$ cat src/rtl/reg_file_pkg.sv
// reg_file_pkg: shared encodings for the register file and the instruction
// decoder. Both import this package so the decoder's control bundle and the
// register file interpret the same codes.
package reg_file_pkg;

    // 8-bit register select codes (reg_rd_addr / reg_wr_addr / dbg_sel)
    localparam logic [2:0] REG_B  = 3'b000;
    localparam logic [2:0] REG_C  = 3'b001;
    localparam logic [2:0] REG_D  = 3'b010;
    localparam logic [2:0] REG_E  = 3'b011;
    localparam logic [2:0] REG_H  = 3'b100;
    localparam logic [2:0] REG_L  = 3'b101;
    localparam logic [2:0] MEM_HL = 3'b110;  // memory operand, no storage here
    localparam logic [2:0] REG_A  = 3'b111;

    // Write data source selects (reg_src_sel)
    localparam logic [1:0] SRC_SBUS  = 2'b00;
    localparam logic [1:0] SRC_ALU   = 2'b01;
    localparam logic [1:0] SRC_MEM   = 2'b10;
    localparam logic [1:0] SRC_DEBUG = 2'b11;

    // 16-bit pair selects (pair_sel)
    localparam logic [1:0] PAIR_BC = 2'b00;
    localparam logic [1:0] PAIR_DE = 2'b01;
    localparam logic [1:0] PAIR_HL = 2'b10;
    localparam logic [1:0] PAIR_SP = 2'b11;

    // Increment/decrement operation codes (pair_op and the PC incrementer)
    typedef enum logic [1:0] {
        OP_NONE = 2'b00,
        OP_INC  = 2'b01,
        OP_DEC  = 2'b10,
        OP_RSVD = 2'b11   // treated as no operation
    } incdec_op_e;

    // Address-drive decode of reg_rd_addr when reg_drive_addr=1
    localparam logic [2:0] ADDR_PC = 3'b000;
    localparam logic [2:0] ADDR_BC = 3'b100;
    localparam logic [2:0] ADDR_DE = 3'b101;
    localparam logic [2:0] ADDR_HL = 3'b110;
    localparam logic [2:0] ADDR_SP = 3'b111;

endpackage

$ cat src/rtl/reg_file_reg16_incdec.sv
// reg16_incdec: combinational 16-bit increment/decrement, modulo 2^16.
// Ports:
//   value_i  - 16-bit operand
//   op_i     - OP_INC / OP_DEC; OP_NONE and OP_RSVD pass the operand through
//   result_o - operand +/- 1 (or unchanged)
module reg16_incdec
    import reg_file_pkg::*;
(
    input  logic [15:0] value_i,
    input  incdec_op_e  op_i,
    output logic [15:0] result_o
);

    // Select +1, -1 or pass-through; natural 16-bit overflow gives the wrap.
    always_comb begin
        result_o = value_i;
        case (op_i)
            OP_INC:  result_o = value_i + 16'd1;
            OP_DEC:  result_o = value_i - 16'd1;
            OP_NONE: result_o = value_i;
            default: result_o = value_i;
        endcase
    end

endmodule

$ cat src/rtl/reg_file.sv
// reg_file: register file downstream of the instruction decoder.
// Holds A/B/C/D/E/H/L, PC and SP; drives the internal source bus (sbus), the
// 16-bit memory address bus and a debug observe port.
// Ports:
//   clk, rst               - clock, asynchronous active-high reset
//   reg_rd_en/reg_rd_addr  - sbus read select (also pair select for addr_bus)
//   reg_wr_en/reg_wr_addr  - 8-bit write select, data chosen by reg_src_sel
//   reg_drive_addr         - 1: drive selected pair on addr_bus, 0: drive PC
//   reg_writeback          - writeback strobe; qualifies every state update
//   reg_inc_pc             - increment PC on the qualified edge
//   hold                   - suppress all state updates
//   pair_op/pair_sel       - 16-bit pair increment/decrement
//   alu_result, mem_data, debug_data - write data sources
//   sbus, addr_bus         - combinational read outputs
//   dbg_sel/dbg_out        - enable-independent register observe
module reg_file
    import reg_file_pkg::*;
#(
    parameter logic [15:0] PC_RESET = 16'h0000,
    parameter logic [15:0] SP_RESET = 16'hFFFE
) (
    input  logic        clk,
    input  logic        rst,
    input  logic        reg_rd_en,
    input  logic        reg_wr_en,
    input  logic [2:0]  reg_rd_addr,
    input  logic [2:0]  reg_wr_addr,
    input  logic        reg_drive_addr,
    input  logic [1:0]  reg_src_sel,
    input  logic        reg_writeback,
    input  logic        reg_inc_pc,
    input  logic        hold,
    input  logic [1:0]  pair_op,
    input  logic [1:0]  pair_sel,
    input  logic [7:0]  alu_result,
    input  logic [7:0]  mem_data,
    input  logic [7:0]  debug_data,
    output logic [7:0]  sbus,
    output logic [15:0] addr_bus,
    input  logic [2:0]  dbg_sel,
    output logic [7:0]  dbg_out
);

    logic [7:0]  a_q, b_q, c_q, d_q, e_q, h_q, l_q;
    logic [7:0]  a_d, b_d, c_d, d_d, e_d, h_d, l_d;
    logic [15:0] pc_q, pc_d, sp_q, sp_d;

    logic [7:0]  regs_s [8];
    logic        qualified_s;
    logic [7:0]  wr_data_s;
    logic [15:0] pair_val_s, pair_next_s, pc_next_s;
    incdec_op_e  pc_op_s;

    // Register view indexed by the 3-bit encoding; the MEM_HL slot reads zero.
    always_comb begin
        regs_s[REG_B]  = b_q;
        regs_s[REG_C]  = c_q;
        regs_s[REG_D]  = d_q;
        regs_s[REG_E]  = e_q;
        regs_s[REG_H]  = h_q;
        regs_s[REG_L]  = l_q;
        regs_s[MEM_HL] = 8'h00;
        regs_s[REG_A]  = a_q;
    end

    // Zero-latency read ports.
    always_comb begin
        dbg_out = regs_s[dbg_sel];
        if (reg_rd_en && (reg_rd_addr != MEM_HL)) begin
            sbus = regs_s[reg_rd_addr];
        end else begin
            sbus = 8'h00;
        end
    end

    // Address bus: PC unless a valid pair code is selected for address drive.
    always_comb begin
        addr_bus = pc_q;
        if (reg_drive_addr) begin
            case (reg_rd_addr)
                ADDR_PC: addr_bus = pc_q;
                ADDR_BC: addr_bus = {b_q, c_q};
                ADDR_DE: addr_bus = {d_q, e_q};
                ADDR_HL: addr_bus = {h_q, l_q};
                ADDR_SP: addr_bus = sp_q;
                default: addr_bus = pc_q;
            endcase
        end else begin
            addr_bus = pc_q;
        end
    end

    // Write data source; SBUS is the same-cycle read so LD r,r' takes one edge.
    always_comb begin
        wr_data_s = sbus;
        case (reg_src_sel)
            SRC_SBUS:  wr_data_s = sbus;
            SRC_ALU:   wr_data_s = alu_result;
            SRC_MEM:   wr_data_s = mem_data;
            SRC_DEBUG: wr_data_s = debug_data;
            default:   wr_data_s = sbus;
        endcase
    end

    // Current value of the pair targeted by pair_op.
    always_comb begin
        pair_val_s = {b_q, c_q};
        case (pair_sel)
            PAIR_BC: pair_val_s = {b_q, c_q};
            PAIR_DE: pair_val_s = {d_q, e_q};
            PAIR_HL: pair_val_s = {h_q, l_q};
            PAIR_SP: pair_val_s = sp_q;
            default: pair_val_s = {b_q, c_q};
        endcase
    end

    // PC incrementer operation: only ever +1 or pass-through.
    always_comb begin
        if (reg_inc_pc) begin
            pc_op_s = OP_INC;
        end else begin
            pc_op_s = OP_NONE;
        end
    end

    reg16_incdec u_pc_incdec (
        .value_i  (pc_q),
        .op_i     (pc_op_s),
        .result_o (pc_next_s)
    );

    reg16_incdec u_pair_incdec (
        .value_i  (pair_val_s),
        .op_i     (incdec_op_e'(pair_op)),
        .result_o (pair_next_s)
    );

    assign qualified_s = reg_writeback & ~hold;

    // Next-state: pair result lands first, then an 8-bit write overrides its byte.
    always_comb begin
        a_d  = a_q;
        b_d  = b_q;
        c_d  = c_q;
        d_d  = d_q;
        e_d  = e_q;
        h_d  = h_q;
        l_d  = l_q;
        pc_d = pc_q;
        sp_d = sp_q;
        if (qualified_s) begin
            pc_d = pc_next_s;
            // With no pair operation pair_next_s equals the pair, so this is a no-op.
            case (pair_sel)
                PAIR_BC: {b_d, c_d} = pair_next_s;
                PAIR_DE: {d_d, e_d} = pair_next_s;
                PAIR_HL: {h_d, l_d} = pair_next_s;
                PAIR_SP: sp_d       = pair_next_s;
                default: sp_d       = sp_q;
            endcase
            if (reg_wr_en) begin
                case (reg_wr_addr)
                    REG_A:   a_d = wr_data_s;
                    REG_B:   b_d = wr_data_s;
                    REG_C:   c_d = wr_data_s;
                    REG_D:   d_d = wr_data_s;
                    REG_E:   e_d = wr_data_s;
                    REG_H:   h_d = wr_data_s;
                    REG_L:   l_d = wr_data_s;
                    default: a_d = a_q;  // MEM_HL has no storage
                endcase
            end else begin
                a_d = a_q;
            end
        end else begin
            pc_d = pc_q;
        end
    end

    // State registers; reset aborts any pending update.
    always_ff @(posedge clk or posedge rst) begin
        if (rst) begin
            a_q  <= 8'h00;
            b_q  <= 8'h00;
            c_q  <= 8'h00;
            d_q  <= 8'h00;
            e_q  <= 8'h00;
            h_q  <= 8'h00;
            l_q  <= 8'h00;
            pc_q <= PC_RESET;
            sp_q <= SP_RESET;
        end else begin
            a_q  <= a_d;
            b_q  <= b_d;
            c_q  <= c_d;
            d_q  <= d_d;
            e_q  <= e_d;
            h_q  <= h_d;
            l_q  <= l_d;
            pc_q <= pc_d;
            sp_q <= sp_d;
        end
    end

endmodule

$ cat config.mk
export PLATFORM = ihp-sg13g2
export DESIGN_NAME = reg_file
export DESIGN_NICKNAME = d
export VERILOG_FILES = /design/src/rtl/reg_file_pkg.sv /design/src/rtl/reg_file_reg16_incdec.sv /design/src/rtl/reg_file.sv
export SDC_FILE = /design/constraint.sdc
export NUM_CORES = 1
export LEC_CHECK = 0
export BUFFER_PORTS_ARGS = -buffer_cell sg13g2_buf_2
export CORE_ASPECT_RATIO = 0.6
export CORE_MARGIN = 20
export CORE_UTILIZATION = 40
export DETAILED_ROUTE_END_ITERATION = 12
export SETUP_SLACK_MARGIN = 0.15
export SYNTH_ARGS = -nofsm -noshare
export SYNTH_HDL_FRONTEND = slang
export SYNTH_HIERARCHICAL = 1
export SYNTH_SLANG_ARGS = --single-unit
$ cat constraint.sdc
create_clock -name clk -period 4.7 [get_ports clk]
set_input_delay 0.47 -clock clk [delete_from_list [all_inputs] [get_ports clk]]
set_output_delay 0.47 -clock clk [all_outputs]
set_load 0.05 [all_outputs]
==> metrics.md, run 1 <==
| Metric | Value |
|---|---|
| Placed instance area | `about 0.014 mm²` |
| Clock sink count | `just under 90` |
| Top_reg_cell synth | `dfrbpq_1` |
| Max-fanout violation count | `1` |
| First-pass GRT wire length | `roughly 53000 µm` |
| Status | `complete, but fails checks` |
| Endpoints failing hold | `0` |
| Post-cts repair resize count | `0` |
| Vias in the first global route | `between 7000 and 8000` |
| WL final | `around 37000 µm` |
| Unrepaired setup endpoints after global routing | `no` |
| Initial drt markers | `approximately 420` |
| Maxcap violations | `0` |
| GP Congestion | `between 0.5 and 0.6` |
| Half-perimeter wire length after placement | `around 30000 µm` |
| DIE AREA | `about 0.050 mm²` |
| Die H | `182.0 µm` |
| Worst-Skew Late Latency | `slightly above 300 ps` |
| FP Rows | `36` |
| CTS buffer count | `17` |
| Fin area | `~0.015 mm²` |
| Setup TNS | `0 ps` |
| Highest Signal Layer | `Metal5` |
| Port buffer count | `just under 80` |
| Initial antenna violation count | `0` |
| Tightest Hold Check Type | `reg -> reg` |
| Crit Path Category | `in -> reg` |
| Power per standard cell area | `between 200 and 300 mW/mm²` |
| Synth cell types | `39` |
| Post-place setup slack | `1819 ps` |
| Critical path data required time | `between 4000 and 5000 ps` |
| Setup Fix Bufs, Post-CTS | `0` |
| Final worst path period share | `56.82%` |
| Core area | `0.03214 mm²` |
| Worst-path fanout max | `8` |
| Vias | `roughly 6900` |
| Congestion Overflow GR | `0` |
| Cell accounting for the most synthesized area | `dfrbpq_1` |
| Ratio of cells with drive above 1 in the final layout | `approximately 14%` |
| Wl on Metal2 | `approximately 14000 µm` |
| Crit path DAT | `2840 ps` |
| Synth Area per Inst | `16.28 µm²` |
| Final setup viols | `0` |
| Metal4 wire len | `~1300 µm` |
| Worst-Margin Slew | `between 600 and 700 ps` |
| H-tree depth | `4` |
| CTS clk-pin slew, worst paths | `about 30 ps` |
| ANT cells | `0` |
| N_taps | `0` |
| Initial Utilization | `41.84%` |
| Worst Skew | `roughly 9.6 ps` |
| Leakage | `approximately 1200 nW` |
| Fmax | `374.5 MHz` |
| CP Launch Type | `input port` |
| Clock root buffer | `buf_8` |
| Max-slew violation count | `0` |
| Post-DRT Antenna Nets | `0` |
| Clock Path Buffers | `2` |
| Mapped Area | `about 0.013 mm²` |
| Yosys reg bits | `between 80 and 90` |
| Fin crit period | `2670 ps` |
| Vias per inst | `around 7.5` |
| Final worst-path setup slack | `between 2000 and 2500 ps` |
| Hold Buf Count CTS | `0` |
| Global Route Usage Sum | `about a tenth` |
| Final nets | `between 900 and 1000` |
| Peak VDD IR | `between 7 and 8 mV` |
| Remaining DRCs | `0` |
| Slew HR | `between 70% and 80%` |
| Post-DR wirelength/cell | `about 39 µm` |
| Largest net degree at the start of global routing | `17` |
| Die Wd | `roughly 280 µm` |
| Power consumption | `between 0.003 and 0.004 W` |
| Area share of the largest cell type after synthesis | `approximately 32%` |
| Sequential-to-total area share from yosys stat | `approximately 32%` |
| Cells after Synth | `between 800 and 900` |
| FILL cells | `a little under 2000` |
| DR pass1 iterations | `5` |
| I/O Pins | `79` |
| Crit path capture type | `register` |
| Area Overhead vs Synth | `8.420%` |
| Failing checks | `max-fanout violations` |
| Synth warnings | `5` |
| Synth top area cells | `dfrbpq_1 32%, mux4_1 12%, mux2_1 8.1%` |
| CTS tree | `done` |
| WL Metal3 | `around 21000 µm` |
cells in the mapped netlist (all sizes together) (23+ instances only):
| master | instances |
|---|---|
| nor2 | 50 |
| o21ai | 65 |
| inv | 41 |
| and3 | 23 |
| nand2 | 37 |
| buf | 79 |
| mux2 | 60 |
| a22oi | 45 |
| nor3 | 36 |
| xnor2 | 28 |
| dfrbpq | 88 |
| nor2b | 33 |
| mux4 | 41 |
| a21oi | 93 |
report_power, final:
part	internal, W	total [W]	switching, W
clock	0.000515	0.000777	0.000261
combinational	0.000507	0.00122	0.000708
sequential	0.00140	0.00169	0.000289
total	0.00243	0.00368	0.00126
layout by cell type, fill, tap and decap left out, types with 16 or more instances in the layout:
| cell type | count |
|---|---|
| a21oi_1 | 88 |
| dfrbpq_1 | 88 |
| buf_2 | 78 |
| buf_1 | 75 |
| o21ai_1 | 65 |
| mux2_1 | 60 |
| inv_1 | 48 |
| a22oi_1 | 45 |
| nor2_1 | 43 |
| mux4_1 | 41 |
| nand2_1 | 34 |
| nor2b_1 | 30 |
| nor3_1 | 29 |
| xnor2_1 | 28 |
| and3_1 | 23 |
| and2_1 | 19 |
| buf_16 | 16 |
cell families (layout without fill, tap and decap cells):
logic type / after synthesis / after routing / share of synthesized area (%)
and+or+nand+nor: 264 / 264 / 19.68
AOI/OAI and AO/OA: 218 / 218 / 16.11
buffers and inverters: 120 / 219 / 8.704
muxes: 101 / 101 / 19.72
DFF: 88 / 88 / 32.06
xor gates and xnor gates: 34 / 34 / 3.671
other: 1 / 5 / 0.05398
worst max-delay path, cell delays in order:
cell	delay (ps)
buf_2	90
buf_1	230
buf_1	370
mux4_1	350
nand4_1	170
nor3_1	270
nand4_1	190
a22oi_1	120
xor2_1	200
inv_1	80
nor3_1	130
a21oi_1	60
o21ai_1	90
final cells by class:
cell class	count	area (µm²)	share of cell area, %
clock inverter	8	43.55	0.2987
clock buffer	17	749.3	5.140
sequential	88	4311	29.57
timing repair buffer	153	1252	8.587
tie	5	36.29	0.2489
inverter	41	228.6	1.568
multi-input combinational	617	7958	54.59
metrics by stage:
stage               utilization, %  hold slack [ps]  instances
floorplan                        -            281.4        830
global placement             42.90            292.1        904
detailed placement           42.90            294.1        904
CTS                          45.36            304.3        929
global route                 45.36            314.3        929
finish                       45.36            304.9        929
final timing paths:
path / from / endpoint / slack, ps / cells after the start
max in group asynchronous: rst / sp_q[6]$_DFFE_PP1P_ / 3160 / 6
hold / removal: sp_q[5]$_DFFE_PP1P_ / sp_q[5]$_DFFE_PP1P_ / 300 / 2
min in group asynchronous: rst / e_q[1]$_DFFE_PP0P_ / 530 / 2
setup / recovery: pair_sel[0] / h_q[5]$_DFFE_PP0P_ / 2030 / 13
hold reg to reg: sp_q[5]$_DFFE_PP1P_ / sp_q[5]$_DFFE_PP1P_ / 300 / 2
setup reg to reg: c_q[4]$_DFFE_PP0P_ / h_q[5]$_DFFE_PP0P_ / 2630 / 10
layer usage:
layer,GRT usage (%),up-vias
Metal4,0.2653,12
Metal2,17.01,3366
Metal1,-,3335
Metal5,0.1087,-
Metal3,19.61,235
sequential cells by signal, indices dropped and copies added (netlist names):
register / flops
d_q: 8
a_q: 8
e_q: 8
c_q: 8
l_q: 8
h_q: 8
b_q: 8
sp_q: 16
pc_q: 16
Note: power is estimated with default switching activity, not from simulation.
==> run 2, diff against run 1 <==
--- a/config.mk
+++ b/config.mk
@@ -5,6 +5,7 @@
 export SDC_FILE = /design/constraint.sdc
 export NUM_CORES = 1
 export LEC_CHECK = 0
+export ABC_AREA = 1
 export BUFFER_PORTS_ARGS = -buffer_cell sg13g2_buf_2
 export CORE_ASPECT_RATIO = 0.6
 export CORE_MARGIN = 20
==> constraint.sdc (replaced) <==
create_clock -name clk -period 2.65 [get_ports clk]
set_input_delay 0.265 -clock clk [delete_from_list [all_inputs] [get_ports clk]]
set_output_delay 0.265 -clock clk [all_outputs]
set_load 0.05 [all_outputs]
==> run 2 against run 1 <==
Effect of this change: register-to-register slack worse by 2200 ps; clock power increased by 78%; non-clock buffer count up 35; the flow still finishes with violations (max-fanout violations); synthesized cell count increased by 42%; routed wire length increased by 17%; largest power group unchanged; flip-flop and latch count unchanged; worst hold slack got worse by 22 ps; design area increased by 8.0%; die area increased by 4.0%; power increased by 51%; via count increased by 25%; first-iteration DRC count is 55% higher.
==> metrics.md, run 2 <==
| Metric | Value |
|---|---|
| Worst-Margin Slew | `between 600 and 700 ps` |
| Remaining DRCs | `0` |
| Endpoints failing hold | `0` |
| Core area | `~0.034 mm²` |
| Failing checks | `max-fanout violations` |
| Post-DRT Antenna Nets | `0` |
| Power Internal | `about 0.0037 W` |
| Die H | `~190 µm` |
| Worst-Skew Late Latency | `300 ps` |
| Worst-path fanout max | `5` |
| Post-synth top cells | `229 x nand2_1, 127 x inv_1, 119 x o21ai_1` |
| Crit path capture type | `register` |
| Area share of the largest cell type after synthesis | `between 30% and 40%` |
| CTS clk-pin slew, worst paths | `30 ps` |
| Initial antenna violation count | `0` |
| Clock root buffer | `buf_8` |
| Min-delay src | `hold` |
| Max-slew violation count | `0` |
| Yosys reg bits | `88` |
| Mapped Area | `around 0.014 mm²` |
| I/O Pins | `79` |
| Clock Path Buffers | `2` |
| Vias per inst | `6.524` |
| Initial drt markers | `roughly 650` |
| Port buffer count | `78` |
| Top-count cell post-synth | `nand2_1` |
| Largest regs | `pc_q (16), sp_q (16)` |
| Final setup viols | `0` |
| Cells after Synth | `~1200` |
| First-pass GRT wire length | `about 63000 µm` |
| CTS buffer count | `17` |
| Metal4 wire len | `approximately 2100 µm` |
| Worst hold slack | `approximately 280 ps` |
| Synth warnings | `5` |
| P_sw | `between 0.0015 and 0.002 W` |
| Non-Filler Instances | `between 1000 and 1500` |
| Maxcap violations | `0` |
| Sequential-to-total area share from yosys stat | `between 30 and 40%` |
| Clock sink count | `88` |
| Setup TNS | `0 ps` |
| DR pass1 iterations | `5` |
| CP Launch Type | `register` |
| Synth Area per Inst | `12.06 µm²` |
| CTS tree | `done` |
| Top_reg_cell synth | `dfrbpq_1` |
| Ratio of cells with drive above 1 in the final layout | `between 10% and 20%` |
| Fmax | `442.4 MHz` |
| Peak VDD IR | `about 9.5 mV` |
| Most common cell after layout, fill and taps aside | `nand2_1` |
| Crit Path Category | `reg -> reg` |
| Cell accounting for the most synthesized area | `dfrbpq_1` |
| Slew HR | `approximately 73%` |
| Reg2Reg Launch Point | `l_q[0]$_DFFE_PP0P_` |
| WL Metal3 | `approximately 23000 µm` |
| Unrepaired setup endpoints after global routing | `no` |
| DIE AREA | `about 0.052 mm²` |
| Half-perimeter wire length after placement | `~35000 µm` |
| Final nets | `about 1400` |
| Max-fanout violation count | `1` |
| Status | `complete, but fails checks` |
| Final worst path period share | `85.30%` |
| Leakage | `1194 nW` |
| H-tree depth | `4` |
| Synth cell types | `33` |
| Fin crit period | `approximately 2300 ps` |
| Initial Utilization | `between 40% and 50%` |
| Clock power frac | `between 20% and 30%` |
| Flop pwr share | `44.9%` |
| N_taps | `0` |
| Tightest Hold Check Type | `in -> reg` |
| FP Rows | `37` |
| Synth top area cells | `dfrbpq_1 31%, nand2_1 12%, o21ai_1 7.7%` |
| GP Congestion | `0.5935` |
| ANT cells | `0` |
| Largest net degree at the start of global routing | `25` |
| Wl on Metal2 | `about 17000 µm` |
| Crit path DAT | `2440 ps` |
| Vias in the first global route | `roughly 8900` |
| Worst Skew | `around 5.0 ps` |
| Post-DR wirelength/cell | `approximately 32 µm` |
| Critical path data required time | `about 2800 ps` |
| Power per standard cell area | `between 300 and 400 mW/mm²` |
| Vias | `around 8700` |
| Switching Share | `about 33%` |
| Placed Instances | `1300` |
| Global Route Usage Sum | `around a tenth` |
| Power consumption | `approximately 0.0056 W` |
| Congestion Overflow GR | `0` |
| WL final | `42690 µm` |
| Util after Layout | `between 40% and 50%` |
| Crit path from | `l_q[0]$_DFFE_PP0P_` |
| Most frequent cells in the layout | `229 x nand2_1, 135 x inv_1, 119 x o21ai_1` |
| Logic gate share of total power | `30.3%` |
| Die Wd | `around 280 µm` |
| Area Overhead vs Synth | `11.70%` |
-- run 2: power groups by stage --
stage	clock [W]	combinational, W	sequential [W]
global route	0.00142	0.00182	0.00251
CTS	0.00138	0.00164	0.00248
detailed placement	0	0.00163	0.00250
finish	0.00138	0.00168	0.00249
floorplan	0	0.00116	0.00241
global placement	0	0.00161	0.00250
-- run 2: cell type report --
type	count	area, µm²
fillers	2137	18090
multi-input cells	875	8208
flip-flops and latches	88	4311
repair buffers	188	1517
inverters	149	905.4
clock buffers	17	749.3
clock inverters	8	43.55
tie cells	2	14.52
-- run 2: timing repair --
item	in CTS	in global routing
endpoints found under the setup margin	0	2
hold buffers	0	0
resized for setup	0	1
endpoints found under the hold margin	0	0
setup buffers	0	2
-- run 2: path summary, 6_finish.rpt --
path | to | slack, ps | cells past startpoint
min in group asynchronous | pc_q[1]$_DFFE_PP0P_ | 300 | 2
max in group asynchronous | d_q[6]$_DFFE_PP0P_ | 1550 | 5
hold / removal | pc_q[9]$_DFFE_PP0P_ | 280 | 4
hold reg to reg | sp_q[13]$_DFFE_PP1P_ | 320 | 2
setup reg to reg | b_q[6]$_DFFE_PP0P_ | 390 | 24
setup / recovery | b_q[6]$_DFFE_PP0P_ | 390 | 24
-- run 2: kinds of logic after synthesis --
family / count (synthesis) / synth area share, %
compound gates: 338 / 24.45
xor+xnor: 32 / 3.295
buf+inv: 205 / 11.19
flops: 88 / 30.58
mux: 15 / 1.931
other cells: 1 / 0.05149
simple gates: 490 / 28.51
-- run 2: layer usage --
layer / share of wire, % / global-route usage (%) / up-vias
Metal2: 39 / 19.99 / 3946
Metal5: 2.0 / 0.5330 / -
Metal1: - / - / 4290
Metal3: 54 / 20.96 / 367
Metal4: 5.0 / 0.5740 / 55
-- run 2: metrics by stage --
stage	setup slack, ps	cell area [µm²]
floorplan	273.2	14110
global placement	137.2	14940
detailed placement	75.96	14940
CTS	383.3	15730
global route	138.0	15750
finish	389.7	15750
-- run 2: critical path, cell delays in order, from the launching register on --
cell	delay, ps
dfrbpq_1	290
a22oi_1	110
nand2_1	120
a21oi_2	110
nand2_2	50
nand3_1	90
nand2_2	60
nand3_1	90
nand2_2	70
nand2_2	50
nand2_2	50
nand2_2	60
nand2_2	50
nand4_1	130
nand2_1	90
nand3_1	130
buf_1	100
nand3_1	40
nand2_1	60
nand2_1	40
nand2_1	110
inv_1	70
o21ai_1	70
nand3_1	70
nand2_1	50
==> run 3, diff against run 2 <==
--- a/config.mk
+++ b/config.mk
@@ -9,8 +9,9 @@
 export BUFFER_PORTS_ARGS = -buffer_cell sg13g2_buf_2
 export CORE_ASPECT_RATIO = 0.6
 export CORE_MARGIN = 20
-export CORE_UTILIZATION = 40
+export CORE_UTILIZATION = 50
 export DETAILED_ROUTE_END_ITERATION = 12
+export PLACE_DENSITY = 0.69
 export SETUP_SLACK_MARGIN = 0.15
 export SYNTH_ARGS = -nofsm -noshare
 export SYNTH_HDL_FRONTEND = slang
==> constraint.sdc (replaced) <==
create_clock -name clk -period 2.36 [get_ports clk]
set_input_delay 0.236 -clock clk [delete_from_list [all_inputs] [get_ports clk]]
set_output_delay 0.236 -clock clk [all_outputs]
set_load 0.05 [all_outputs]
==> run 3 against run 2 <==
Effect of this change: the run still ends with max-fanout violations unresolved; non-clock buffer count rose by 41; combinational power rose by 15%; register-to-register slack got worse by 130 ps; clock power rose by 11%; clock skew rose by 4.5 ps; via count rose by 4.0%; worst hold slack got worse by 58 ps; largest cell class unchanged; largest power group unchanged; highest routed layer unchanged.
==> metrics.md, run 3 (synthesis gave the netlist of run 2 again) <==
| Metric | Value |
|---|---|
| Worst path depth | `26` |
| DR pass1 iterations | `5` |
| Endpoints failing hold | `0` |
| Die Wd | `around 260 µm` |
| Vias | `about 9000` |
| Highest Signal Layer | `Metal5` |
| Worst-Margin Slew | `648.4 ps` |
| Worst-path fanout max | `4` |
| Reg2Reg Launch Point | `sp_q[1]$_DFFE_PP1P_` |
| CP delay by family, top | `simple AND/OR/NAND/NOR gates` |
| Critical path data required time | `between 2000 and 3000 ps` |
| Worst path slowest cell | `dfrbpq_2` |
| Post-place setup slack | `-63.11 ps` |
| FILL cells | `~1600` |
| Post-DRT Antenna Nets | `0` |
| Reg-to-reg critical path endpoint | `b_q[1]$_DFFE_PP0P_` |
| Initial Utilization | `a little over half` |
| Largest net degree at the start of global routing | `25` |
| Maxcap violations | `0` |
| Remaining DRCs | `0` |
| Worst Reg-to-Reg Cells | `26` |
| Ratio of cells with drive above 1 in the final layout | `between 10% and 20%` |
| Die H | `about 170 µm` |
| Worst Setup EP | `b_q[1]$_DFFE_PP0P_` |
| N_taps | `0` |
| Final setup viols | `0` |
| Placed Instances | `around 1300` |
| Area Overhead vs Synth | `14.28%` |
| Crit path from | `sp_q[1]$_DFFE_PP1P_` |
| CTS buffer count | `17` |
| Leakage | `about 760 nW` |
| First-pass GRT wire length | `62340 µm` |
| Post-DR wirelength/cell | `a little over 30 µm` |
| Fin area | `between 0.015 and 0.02 mm²` |
| Half-perimeter wire length after placement | `about 34000 µm` |
| Util after Layout | `about 60%` |
| Core area | `~0.027 mm²` |
| Worst R2R Setup Slack | `approximately 260 ps` |
| DIE AREA | `roughly 0.044 mm²` |
| H-tree depth | `4` |
| Most frequent cells in the layout | `221 x nand2_1, 142 x buf_1, 128 x inv_1` |
| Final nets | `approximately 1400` |
| Final worst path period share | `between 80 and 90%` |
| WL Metal3 | `around 22000 µm` |
| Sequential cell area | `roughly 0.0043 mm²` |
| CP Launch Type | `register` |
| Crit-path most repeated cell | `nand2_2` |
| Initial antenna violation count | `0` |
| Placed instance area | `around 0.015 mm²` |
| Power per standard cell area | `about 390 mW/mm²` |
| Max incr delay on CP | `190 ps` |
| Unrepaired setup endpoints after global routing | `yes` |
| Port buffer count | `a little under 80` |
| Most common cell after layout, fill and taps aside | `nand2_1` |
| Crit Path Category | `reg -> reg` |
| Clock Path Buffers | `2` |
| Failing checks | `max-fanout violations` |
| CTS tree | `done` |
| Global Route Usage Sum | `between 10% and 20%` |
| Worst-Skew Late Latency | `300 ps` |
| CTS clk-pin slew, worst paths | `about 30 ps` |
| Hold Path Depth | `4` |
| WL final | `41600 µm` |
| Peak VDD IR | `~39 mV` |
| Metal4 wire len | `approximately 2500 µm` |
| FP Rows | `33` |
| Worst Skew | `approximately 9.5 ps` |
| Clock root buffer | `buf_8` |
| Vias per inst | `around 6.6` |
| Crit path DAT | `about 2300 ps` |
| Crit path capture type | `register` |
| CP bufs+invs | `8` |
| Fin crit period | `between 2000 and 2500 ps` |
| Slew HR | `between 70% and 80%` |
| GP Congestion | `around 0.59` |
| Max-slew violation count | `0` |
| Wl on Metal2 | `16550 µm` |
| Multi-input gate area | `between 0.008 and 0.009 mm²` |
| Clock sink count | `88` |
| Max-fanout violation count | `1` |
| Largest regs | `pc_q (16), sp_q (16)` |
| Setup TNS | `0 ps` |
| Tightest Hold Check Type | `in -> reg` |
| Status | `complete, but fails checks` |
| Final worst-path setup slack | `roughly 260 ps` |
| Initial drt markers | `between 600 and 700` |
| Congestion Overflow GR | `0` |
| Fmax | `~480 MHz` |
| I/O Pins | `approximately 80` |
| ANT cells | `0` |
| Vias in the first global route | `8836` |
| Non-Filler Instances | `1368` |
[run 3: changes by cell type in the layout (fill, tap and decap cells not counted), sizes merged]
| cell | previous run | this run |
|---|---|---|
| buf | 205 | 246 |
[run 3: routing by layer]
metal,global-route usage (%),vias to the layer above
Metal3,23.91,436
Metal2,25.11,4152
Metal1,-,4371
Metal5,0.7851,-
Metal4,0.2128,44
[run 3: through the flow]
| step | power [W] | hold WS, ps |
|---|---|---|
| 2_1_floorplan | 0.004013 | 281.4 |
| 3_3_place_gp | 0.004623 | 298.5 |
| 3_5_place_dp | 0.004644 | 295.8 |
| 4_1_cts | 0.006178 | 214.1 |
| 5_1_grt | 0.006505 | 234.9 |
| 6_report | 0.006257 | 224.8 |
[run 3: worst min-delay path by stage]
stage                          from                   end  slack (ps)
6_report                       hold   pc_q[8]$_DFFE_PP0P_         220
5_1_grt                        hold   pc_q[8]$_DFFE_PP0P_         230
4_1_cts                        hold   pc_q[8]$_DFFE_PP0P_         210
3_5_place_dp   sp_q[13]$_DFFE_PP1P_  sp_q[13]$_DFFE_PP1P_         300
3_3_place_gp   sp_q[13]$_DFFE_PP1P_  sp_q[13]$_DFFE_PP1P_         300
2_1_floorplan  sp_q[13]$_DFFE_PP1P_  sp_q[13]$_DFFE_PP1P_         280
[run 3: area by class of cell]
| class | count | share of cell area, % |
|---|---|---|
| Multi-Input combinational cell | 875 | 51.15 |
| Timing Repair Buffer | 229 | 11.33 |
| Clock buffer | 17 | 4.650 |
| Clock inverter | 8 | 0.2702 |
| Sequential cell | 88 | 26.79 |
| Inverter | 149 | 5.720 |
| Tie cell | 2 | 0.09008 |
[run 3: report_power, final]
| part | internal (W) | total [W] | switching (W) |
|---|---|---|---|
| combinational | 0.000680 | 0.00194 | 0.00126 |
| sequential | 0.00252 | 0.00279 | 0.000271 |
| clock | 0.00102 | 0.00153 | 0.000508 |
| total | 0.00422 | 0.00626 | 0.00203 |
[run 3: what timing repair did]
action,CTS,global route
pin swaps,1,13
resized for setup,1,18
hold buffers,0,0
hold endpoints to repair,0,0
endpoints found under the setup margin,2,18
setup buffers,0,19
[run 3: worst register-to-register path, delay by kind of cell (launching register included)]
kind | cells | stage delay (ps)
simple gates | 13 | 870
buf+inv | 8 | 530
compound gates | 5 | 390
flops | 1 | 190
